**src/rtl/dma_apb_cfg_master.sv**
```systemverilog
// APB initiator for the DMA configuration port, fed by a valid/ready command channel.
// One transfer in flight; APB phases advance only on pclken-qualified clk edges.
module dma_apb_cfg_master #(
  parameter int ADDR_BITS   = 13,
  parameter int TIMEOUT_CYC = 256,
  parameter int CNT_BITS    = 9
) (
  input  logic                 clk,
  input  logic                 reset,
  input  logic                 pclken,
  input  logic                 cmd_valid,
  output logic                 cmd_ready,
  input  logic                 cmd_write,
  input  logic [ADDR_BITS-1:0] cmd_addr,
  input  logic [31:0]          cmd_wdata,
  output logic                 rsp_valid,
  input  logic                 rsp_ready,
  output logic [31:0]          rsp_rdata,
  output logic                 rsp_err,
  output logic                 rsp_timeout,
  output logic                 busy,
  output logic                 psel,
  output logic                 penable,
  output logic [ADDR_BITS-1:0] paddr,
  output logic                 pwrite,
  output logic [31:0]          pwdata,
  input  logic [31:0]          prdata,
  input  logic                 pslverr,
  input  logic                 pready
);

  typedef enum logic [2:0] {S_IDLE, S_PEND, S_SETUP, S_ACCESS, S_RESP} state_t;

  localparam logic [CNT_BITS-1:0] LP_CNT_LAST = CNT_BITS'(TIMEOUT_CYC - 1);
  localparam logic [CNT_BITS-1:0] LP_CNT_MAX  = '1;

  state_t               r_state;
  state_t               w_state_next;
  logic                 r_cmd_write;
  logic [ADDR_BITS-1:0] r_cmd_addr;
  logic [31:0]          r_cmd_wdata;
  logic                 r_pwrite;
  logic [ADDR_BITS-1:0] r_paddr;
  logic [31:0]          r_pwdata;
  logic [31:0]          r_rsp_rdata;
  logic                 r_rsp_err;
  logic                 r_rsp_timeout;
  logic [CNT_BITS-1:0]  r_cnt;
  logic                 w_accept;
  logic                 w_access_tick;
  logic                 w_done;
  logic                 w_abort;

  assign w_accept      = (r_state == S_IDLE) && cmd_valid;
  assign w_access_tick = (r_state == S_ACCESS) && pclken;
  assign w_done        = w_access_tick && pready;
  assign w_abort       = w_access_tick && !pready && (TIMEOUT_CYC != 0) && (r_cnt == LP_CNT_LAST);

  always_ff @(posedge clk or posedge reset) begin
    if (reset) begin
      r_state <= S_IDLE;
    end else begin
      r_state <= w_state_next;
    end
  end

  always_comb begin
    w_state_next = r_state;
    case (r_state)
      S_IDLE:   if (cmd_valid)         w_state_next = S_PEND;
      S_PEND:   if (pclken)            w_state_next = S_SETUP;
      S_SETUP:  if (pclken)            w_state_next = S_ACCESS;
      S_ACCESS: if (w_done || w_abort) w_state_next = S_RESP;
      S_RESP:   if (rsp_ready)         w_state_next = S_IDLE;
      default:                         w_state_next = S_IDLE;
    endcase
  end

  // psel/penable decode straight from the state so a reset drops them at once
  always_comb begin
    cmd_ready = 1'b0;
    rsp_valid = 1'b0;
    busy      = 1'b1;
    psel      = 1'b0;
    penable   = 1'b0;
    case (r_state)
      S_IDLE: begin
        cmd_ready = 1'b1;
        busy      = 1'b0;
      end
      S_SETUP:  psel = 1'b1;
      S_ACCESS: begin
        psel    = 1'b1;
        penable = 1'b1;
      end
      S_RESP:   rsp_valid = 1'b1;
      default:  busy = 1'b1;
    endcase
  end

  always_ff @(posedge clk or posedge reset) begin
    if (reset) begin
      r_cmd_write   <= 1'b0;
      r_cmd_addr    <= '0;
      r_cmd_wdata   <= '0;
      r_pwrite      <= 1'b0;
      r_paddr       <= '0;
      r_pwdata      <= '0;
      r_rsp_rdata   <= '0;
      r_rsp_err     <= 1'b0;
      r_rsp_timeout <= 1'b0;
      r_cnt         <= '0;
    end else begin
      if (w_accept) begin
        r_cmd_write <= cmd_write;
        r_cmd_addr  <= cmd_addr & ~ADDR_BITS'(3);
        r_cmd_wdata <= cmd_wdata;
      end
      if ((r_state == S_PEND) && pclken) begin
        r_paddr  <= r_cmd_addr;
        r_pwrite <= r_cmd_write;
        r_pwdata <= r_cmd_write ? r_cmd_wdata : 32'h0;
      end
      if ((r_state == S_SETUP) && pclken) begin
        r_cnt <= '0;
      end
      if (w_done) begin
        r_rsp_rdata   <= r_pwrite ? 32'h0 : prdata;
        r_rsp_err     <= pslverr;
        r_rsp_timeout <= 1'b0;
      end else if (w_abort) begin
        r_rsp_rdata   <= 32'h0;
        r_rsp_err     <= 1'b1;
        r_rsp_timeout <= 1'b1;
      end else if (w_access_tick && (r_cnt != LP_CNT_MAX)) begin
        r_cnt <= r_cnt + 1'b1;
      end
    end
  end

  assign paddr       = r_paddr;
  assign pwrite      = r_pwrite;
  assign pwdata      = r_pwdata;
  assign rsp_rdata   = r_rsp_rdata;
  assign rsp_err     = r_rsp_err;
  assign rsp_timeout = r_rsp_timeout;

endmodule

```
**config.mk**
```make
export PLATFORM = asap7
export DESIGN_NAME = dma_apb_cfg_master
export DESIGN_NICKNAME = d
export VERILOG_FILES = /design/src/rtl/dma_apb_cfg_master.sv
export SDC_FILE = /design/constraint.sdc
export NUM_CORES = 1
export LEC_CHECK = 0
export ABC_AREA = 1
export ABC_CLOCK_PERIOD_IN_PS = 978
export BUFFER_PORTS_ARGS = -buffer_cell BUFx2_ASAP7_75t_R
export CAP_MARGIN = 10
export CORE_ASPECT_RATIO = 1.4
export CORE_MARGIN = 1.2
export CORE_UTILIZATION = 50
export CORNER = WC
export CTS_BUF_LIST = BUFx4_ASAP7_75t_R BUFx8_ASAP7_75t_R BUFx16f_ASAP7_75t_R
export CTS_CLUSTER_DIAMETER = 15
export DETAILED_ROUTE_END_ITERATION = 6
export HOLD_SLACK_MARGIN = 8.0
export PLACE_DENSITY = 0.74
export SYNTH_ARGS = -nofsm -noshare
export SYNTH_HDL_FRONTEND = slang
export SYNTH_SLANG_ARGS = --single-unit
export TNS_END_PERCENT = 10
```
**constraint.sdc**
```tcl
# times in ps, capacitances in fF
create_clock -name clk -period 978 [get_ports clk]
set_input_delay 195.6 -clock clk [delete_from_list [all_inputs] [get_ports clk]]
set_output_delay 195.6 -clock clk [all_outputs]
set_load 2 [all_outputs]
```
* Word-level counts from Yosys, hierarchy flattened
Index checks and enable logic that the tools add are counted.
** Operators by class
- $add $sub $neg :: 1
- Order comparisons :: 0
- Div/mod/pow operators :: 0
- Bitwise operators :: 0
- Shift operators :: 0
- Reduce and logical (&&, ||, !) cells :: 14
- Muxes and demuxes :: 22
- Equal/unequal tests :: 11
- Multipliers :: 0
** Operator list (number)
- two-way mux 32 bit :: 4
- two-way mux 9 bit :: 4
- two-way mux 3 bit :: 5
- one-hot mux 3 bit (5 select lines) :: 1
- adder 9 x 1 -> 9 bit, second input constant :: 1
- == test 9 x 8 -> 1 bit, second input constant :: 1
- != test 9 bit, second input constant :: 1
- logical AND 1 bit :: 8
- two-way mux 1 bit :: 8
- != test 2 bit, second input constant :: 4
- == test 3 x 2 -> 1 bit, second input constant :: 2
- AND reduction 5 bit :: 1
- == test 3 x 1 -> 1 bit, second input constant :: 1
- == test 3 bit, second input constant :: 1
- zero test 3 bit :: 1
- != test 2 x 1 -> 1 bit, second input constant :: 1
- nonzero test 2 bit :: 1
- OR reduction 2 bit :: 1
- zero test 1 bit :: 1
- logical OR 1 bit :: 1
** Storage, ports and cells
- Bits in read-only memories :: 0
- Memories kept :: 0
- Latch bits :: 0
- Memory bits (writable) :: 0
- Input bits :: 85
- Output and inout bits :: 85
- Flip-flop bits (word level) :: 134
- Logic and storage cells :: 59

* Depth between registers and ports, before layout
Gate-level depths: netlist of the first run.
- Word-level depth :: 7
- Gate-level depth with buffers :: 9
- Depth with buffers taken out :: 9

* Least setup slack after synthesis of the first run
OpenSTA, ideal clock, no wires.
- Path type :: register to output
- Start point :: reg r_state[2]
- End point :: out busy
- Cell stages (with the launch flop) :: 5
- Path slack :: 480.1 ps
- Arrival :: 302.3 ps
- Buffers on the path :: 1
- Required time :: 782.4 ps
- Cells stage by stage :: DFFASRHQNx1 NAND2x1 NOR2x2 BUFx2 INVx1
** On the way
- Word-level cells in the longest chain between the ends :: 2
** RTL lines
- start: declaration :: RTL line 37 : state_t r_state;
- start signal: assignment :: RTL line 63 : r_state <= w_state_next;
- zero test 3 bit :: RTL line 86 : case (r_state)
- two-way mux 1 bit :: RTL line 86
- end: declaration :: RTL line 21 : output logic busy,
No other way between the ends.

* Final worst setup path of the first run
- Start point :: reg r_state[2]
- End point :: out cmd_ready
** On the way
- Word-level cells in the longest chain between the ends :: 2
** RTL lines
- zero test 3 bit :: RTL line 86
- two-way mux 1 bit :: RTL line 86
- end: declaration :: RTL line 12 : output logic cmd_ready,
No other way between the ends.

==> out/results.txt, run 1 <==
Via density - 6.28
setup slack after layout - 228 ps
total of max-cap violations - 0
Cell Chain, Critical Path - NAND2x1, NOR2x2, BUFx2, BUFx2
Min-Delay Path Class - in2reg
count leader, synth - DFFASRHQNx1
pre-CTS setup slack - 330 ps
Core Area - 170 sq um
Main synth FF type - DFFASRHQNx1
status - completed
Layout Nets - 951
ANT cells - 0
# setup viols final - 0
critical path's slowest cell - DFFASRHQNx1
Die Wd - 13.5 um
Die Y - 18.0 um
WP data required - 782 ps
Leak - 1030 nW
Hold Buf Count CTS - 0
Tmin final - 750 ps
vias in the first global route - 5815
async set-reset flop share out of synthesis - 1.00
GRT Util Overall - 0.0930
combinational power share - 0.363
H-tree levels - 4
Cell Area, Synth - 86.7 sq um
Peak Freq - 1330 MHz
#FFs+latches synth - 134
Layout fillers - 890
maximum fanout along the worst path - 27
Final Max Tran Viols - 0
sequential share of power - 0.363
CTS max path bufs - 2
Initial Util - 0.509
Multi-input gate area - 27.6 sq um
crit path DAT - 555 ps
CP max stage delay - 121 ps
warnings from Yosys - 1
cell area after layout - 112 sq um
Worst path most repeated cell - BUFx2
fraction of layout cells with a size suffix above 1 - 0.267
post-synth top area cell - DFFASRHQNx1
# resized after CTS - 0
Psw - 198 uW
Power per Cell Area - 5220 nW/um^2
DRT antenna net count - 0
Post-Place Cell Area - 106 sq um
clock root buffer - BUFx4
RR Startpoint - r_state[2]$_DFFE_PP0P_
Worst setup SP type - flop
PortBufs - 165
largest net degree at the start of global routing - 71
Cell Rows - 57
Clk pwr share - 0.274
clk sink count - 134
cell-internal power - 388 uW
DR iter-0 viols - 133
end-of-flow core utilization - 0.660
setup TNS - 0 ps
Final Hold Fails - 0
CTS tree - done
final RePlAce weighted congestion - 0.571
worst-margin pin slew - 265 ps
vias - 6225
Post-CTS Setup Bufs - 0
Net Sw Frac - 0.337
Worst VDD drop - 3620 uV
Final Power - 587 uW
synth top area cells - DFFASRHQNx1 59%, AO21x1 8.6%, INVx1 6.2%
DP Wirelength - 1.33 mm
Slew headroom - 0.173
Seq. cell area - 50.8 sq um
1st-pass router iterations - 3
die area - 243 sq um
Routed Wire Length - 1.85 mm
post-synthesis cell count - 577
synth cell count leaders - 134 x DFFASRHQNx1, 122 x INVx1, 85 x AO21x1
first-pass GRT wire length - 2.93 mm
Mean Syn Cell Area - 0.150 sq um
Worst Hold Launch - cmd_addr[11]
Crit Path Class - reg2out
DR DRC count - 0
unique cell type count in the Yosys netlist - 24
Skew-Pair Late Insertion Delay - 158 ps
Layout area overhead - 29.6%
Reg2Reg Setup Slack - 386 ps
GR Overflow Total - 0
clk slew on worst S/H paths - 21 ps
CP Capture Type - output pin
timing startpoint of the critical path - r_state[2]$_DFFE_PP0P_
sequential-to-total area share from yosys stat - 0.586
Synth top area share - 0.586
fin crit share - 0.767
CTS Buf Count - 17
clock skew - 13.4 ps
WL/cell - 1.86 um
Ports - 170
RSZ-0062 raised after global routing - false
## state kept, by name (all words and copies together) (netlist names)
name	cells
r_state	3
pwrite	1
pwdata	32
rsp_err	1
r_cmd_write	1
r_cmd_wdata	32
rsp_timeout	1
r_cnt	9
rsp_rdata	32
paddr	11
r_cmd_addr	11
## power groups by stage
stage | sequential, mW | combinational, mW | clock (mW)
after floorplan | 0.214 | 0.160 | 0
after global placement | 0.215 | 0.209 | 0
after detailed placement | 0.215 | 0.213 | 0
after CTS | 0.213 | 0.214 | 0.163
after global routing | 0.216 | 0.226 | 0.167
final | 0.213 | 0.213 | 0.161
## metrics by stage
| step | instances | hold slack (ps) |
|---|---|---|
| 2_1_floorplan | 711 | 81.0 |
| 3_3_place_gp | 961 | 84.5 |
| 3_5_place_dp | 961 | 84.8 |
| 4_1_cts | 992 | 70.5 |
| 5_1_grt | 992 | 67.3 |
| 6_report | 992 | 74.0 |
## worst max-delay path: cells and delay by family (launching register included)
kind | cells | cell delay, ps
buffers and inverters | 2 | 149
AND/OR/NAND/NOR | 2 | 122
flip-flops | 1 | 121
## layer usage
layer / GRT usage / vias to the layer above / wire [um]
M1: - / 2303 / -
M2: 0.208 / 3379 / 643
M7: 0 / - / 0
M6: 0 / 0 / 0
M4: 0.0317 / 98 / 202
M3: 0.184 / 445 / 905
M5: 0.0347 / 0 / 93
## logic make-up after synthesis
logic type,after synthesis,share of synthesized area
XOR/XNOR,1,0.00185
flip-flops,134,0.586
buffers and inverters,160,0.0942
other,2,0.00101
AO/OA/AOI/OAI,144,0.170
AND/OR/NAND/NOR,136,0.147
## cell type report
| type | instances | area share |
|---|---|---|
| flip-flops and latches | 134 | 0.452 |
| multi-input cells | 281 | 0.246 |
| repair buffers | 172 | 0.112 |
| tie cells | 136 | 0.0529 |
| clock buffers | 19 | 0.0497 |
| inverters | 124 | 0.0489 |
| well taps | 114 | 0.0296 |
| clock inverters | 12 | 0.00856 |
## placed cells by master (no fill, tap or decap), types with 4 or more instances in the layout
cell	n
AND2x2	7
AND3x1	34
AND4x1	32
AO21x1	85
AO22x1	32
AOI21x1	6
BUFx16f	16
BUFx2	169
DFFASRHQNx1	134
INVx1	121
INVx2	6
NAND2x1	27
NOR2x1	26
NOR2x2	4
OA21x2	14
TIEHIx1	134
## worst paths after layout
path,to,cells past startpoint
setup / recovery,cmd_ready,4
hold / removal,r_cmd_addr[11]$_DFFE_PP0P_,2
setup reg to reg,r_cmd_addr[8]$_DFFE_PP0P_,5
hold reg to reg,rsp_timeout$_DFFE_PP0P_,1
max in group asynchronous,rsp_rdata[10]$_DFFE_PP0P_,3
min in group asynchronous,rsp_rdata[20]$_DFFE_PP0P_,2
Power figures use the tool's default switching activity.
==> run 2: changes to the inputs <==
--- a/config.mk
+++ b/config.mk
@@ -6,18 +6,18 @@
 export NUM_CORES = 1
 export LEC_CHECK = 0
 export ABC_AREA = 1
-export ABC_CLOCK_PERIOD_IN_PS = 978
+export ABC_CLOCK_PERIOD_IN_PS = 680
 export BUFFER_PORTS_ARGS = -buffer_cell BUFx2_ASAP7_75t_R
 export CAP_MARGIN = 10
 export CORE_ASPECT_RATIO = 1.4
 export CORE_MARGIN = 1.2
-export CORE_UTILIZATION = 50
+export CORE_UTILIZATION = 49
 export CORNER = WC
 export CTS_BUF_LIST = BUFx4_ASAP7_75t_R BUFx8_ASAP7_75t_R BUFx16f_ASAP7_75t_R
 export CTS_CLUSTER_DIAMETER = 15
 export DETAILED_ROUTE_END_ITERATION = 6
 export HOLD_SLACK_MARGIN = 8.0
-export PLACE_DENSITY = 0.74
+export PLACE_DENSITY = 0.76
 export SYNTH_ARGS = -nofsm -noshare
 export SYNTH_HDL_FRONTEND = slang
 export SYNTH_SLANG_ARGS = --single-unit
==> constraint.sdc (replaced) <==
# times in ps, capacitances in fF
create_clock -name clk -period 680 [get_ports clk]
set_input_delay 136 -clock clk [delete_from_list [all_inputs] [get_ports clk]]
set_output_delay 136 -clock clk [all_outputs]
set_load 2 [all_outputs]
==> run 2 against run 1 <==
Effect of this change: die area grew 1.7%; highest routed layer unchanged; total power up 43%; worst hold slack worse by 60 ps; non-clock buffer count grew 11; combinational power up 45%; design area increased by 0.56%; via count grew 1.6%; critical endpoint is now busy; critical path depth unchanged.
==> out/results.txt, run 2 (synthesis gave the netlist of run 1 again) <==
DRT antenna net count - 0
RSZ-0062 raised after global routing - false
Final Power - 840 uW
largest net degree at the start of global routing - 85
clk sink count - 134
most common cell after layout, fill and taps aside - BUFx2
placed cell count - 964
Crit Path Class - reg2out
# resized after CTS - 0
Leak - 1040 nW
pre-CTS setup slack - 144 ps
Routed Wire Length - 1.87 mm
Tmin final - 628 ps
PortBufs - 165
Layout area overhead - 30.4%
Via density - 6.31
WL/cell - 1.86 um
Die Wd - 13.6 um
Final Max Tran Viols - 0
Core Area - 172 sq um
Worst VDD drop - 3950 uV
critical path's slowest cell - DFFASRHQNx1
Layout fillers - 879
DP Wirelength - 1.36 mm
setup slack after layout - 52.0 ps
H-tree levels - 4
first-pass GRT wire length - 2.93 mm
GRT Util Overall - 0.0920
vias - 6326
worst-margin pin slew - 272 ps
CP top delay family - simple AND/OR/NAND/NOR gates
Skew-Pair Late Insertion Delay - 157 ps
CP Buf/Inv Count - 2
Initial Util - 0.504
WP data required - 544 ps
CTS tree - done
status - completed
1st-pass router iterations - 4
clk slew on worst S/H paths - 21 ps
cell area after layout - 113 sq um
fin crit share - 0.924
Power per Cell Area - 7430 nW/um^2
maximum fanout along the worst path - 22
Post-Place Cell Area - 106 sq um
total of max-cap violations - 0
Worst setup SP type - flop
Die Y - 18.1 um
Cell Chain, Critical Path - NAND2x1, NOR2x2, INVx1, BUFx2
fraction of layout cells with a size suffix above 1 - 0.276
Slew headroom - 0.149
Final Hold Fails - 0
setup TNS - 0 ps
DR DRC count - 0
CP Capture Type - output pin
final RePlAce weighted congestion - 0.566
die area - 247 sq um
ANT cells - 0
most frequent cells in the layout - 180 x BUFx2, 134 x DFFASRHQNx1, 134 x TIEHIx1
# setup viols final - 0
GR Overflow Total - 0
CP max stage delay - 122 ps
final std cells w/o fill - 1003
Cell Rows - 57
Ports - 170
Layout Nets - 962
clock root buffer - BUFx4
CTS max path bufs - 2
clock skew - 12.1 ps
crit path DAT - 492 ps
Peak Freq - 1590 MHz
DR iter-0 viols - 137
vias in the first global route - 6011
CTS Buf Count - 17
Min-Delay Path Class - in2reg
-- run 2: cell count changes in the layout (fill, tap and decap cells not counted), sizes merged --
cell and change:
BUF +10, INV +1
-- run 2: final timing paths --
| kind | depth (start not counted) | slack, ps | startpoint | endpoint |
|---|---|---|---|---|
| min in group asynchronous | 2 | 38 | reset | rsp_rdata[22]$_DFFE_PP0P_ |
| hold reg to reg | 1 | 89 | r_cnt[1]$_DFF_PP0_ | r_cnt[1]$_DFF_PP0_ |
| hold / removal | 2 | 14 | cmd_write | r_cmd_write$_DFFE_PP0P_ |
| setup reg to reg | 5 | 123 | r_state[2]$_DFFE_PP0P_ | r_cmd_wdata[11]$_DFFE_PP0P_ |
| setup / recovery | 4 | 52 | r_state[2]$_DFFE_PP0P_ | busy |
| max in group asynchronous | 3 | 451 | reset | pwdata[8]$_DFFE_PP0P_ |
-- run 2: where the power goes --
part	internal, mW	switching (mW)
logic	0.135	0.173
clock network	0.143	0.0822
registers	0.275	0.0308
-- run 2: worst reg2reg max path: stages (launching register included) --
cell         delay, ps
DFFASRHQNx1        122
NAND2x1             67
NOR2x2              80
NAND2x1             36
BUFx3              108
AO21x1             106
-- run 2: layout make-up --
cell class                 instances  area, sq um  share of cell area
sequential                       134         50.8               0.449
multi-input combinational        281         27.6               0.245
timing repair buffer             183         13.4               0.119
tie                              136         5.95              0.0526
inverter                         124         5.51              0.0488
clock buffer                      18         5.34              0.0472
tap                              114         3.32              0.0294
clock inverter                    13         1.02             0.00903
-- run 2: per-stage QoR --
step / util / hold slack (ps)
6_report: 0.657 / 14.3
5_1_grt: 0.657 / 8.21
4_1_cts: 0.654 / 12.1
3_5_place_dp: 0.617 / 88.6
3_3_place_gp: 0.617 / 85.0
2_1_floorplan: - / 81.0
-- run 2: per-layer routing --
| metal | wire, um | vias up | global-route usage |
|---|---|---|---|
| M1 | - | 2325 | - |
| M2 | 645 | 3462 | 0.199 |
| M3 | 920 | 444 | 0.189 |
| M4 | 211 | 95 | 0.0322 |
| M5 | 93 | 0 | 0.0322 |
| M6 | 0 | 0 | 0 |
| M7 | 0 | - | 0 |
-- run 2: timing repair --
| item | CTS | global route |
|---|---|---|
| endpoints found under the hold margin | 0 | 8 |
| setup buffers | 0 | 0 |
| hold buffers | 0 | 8 |
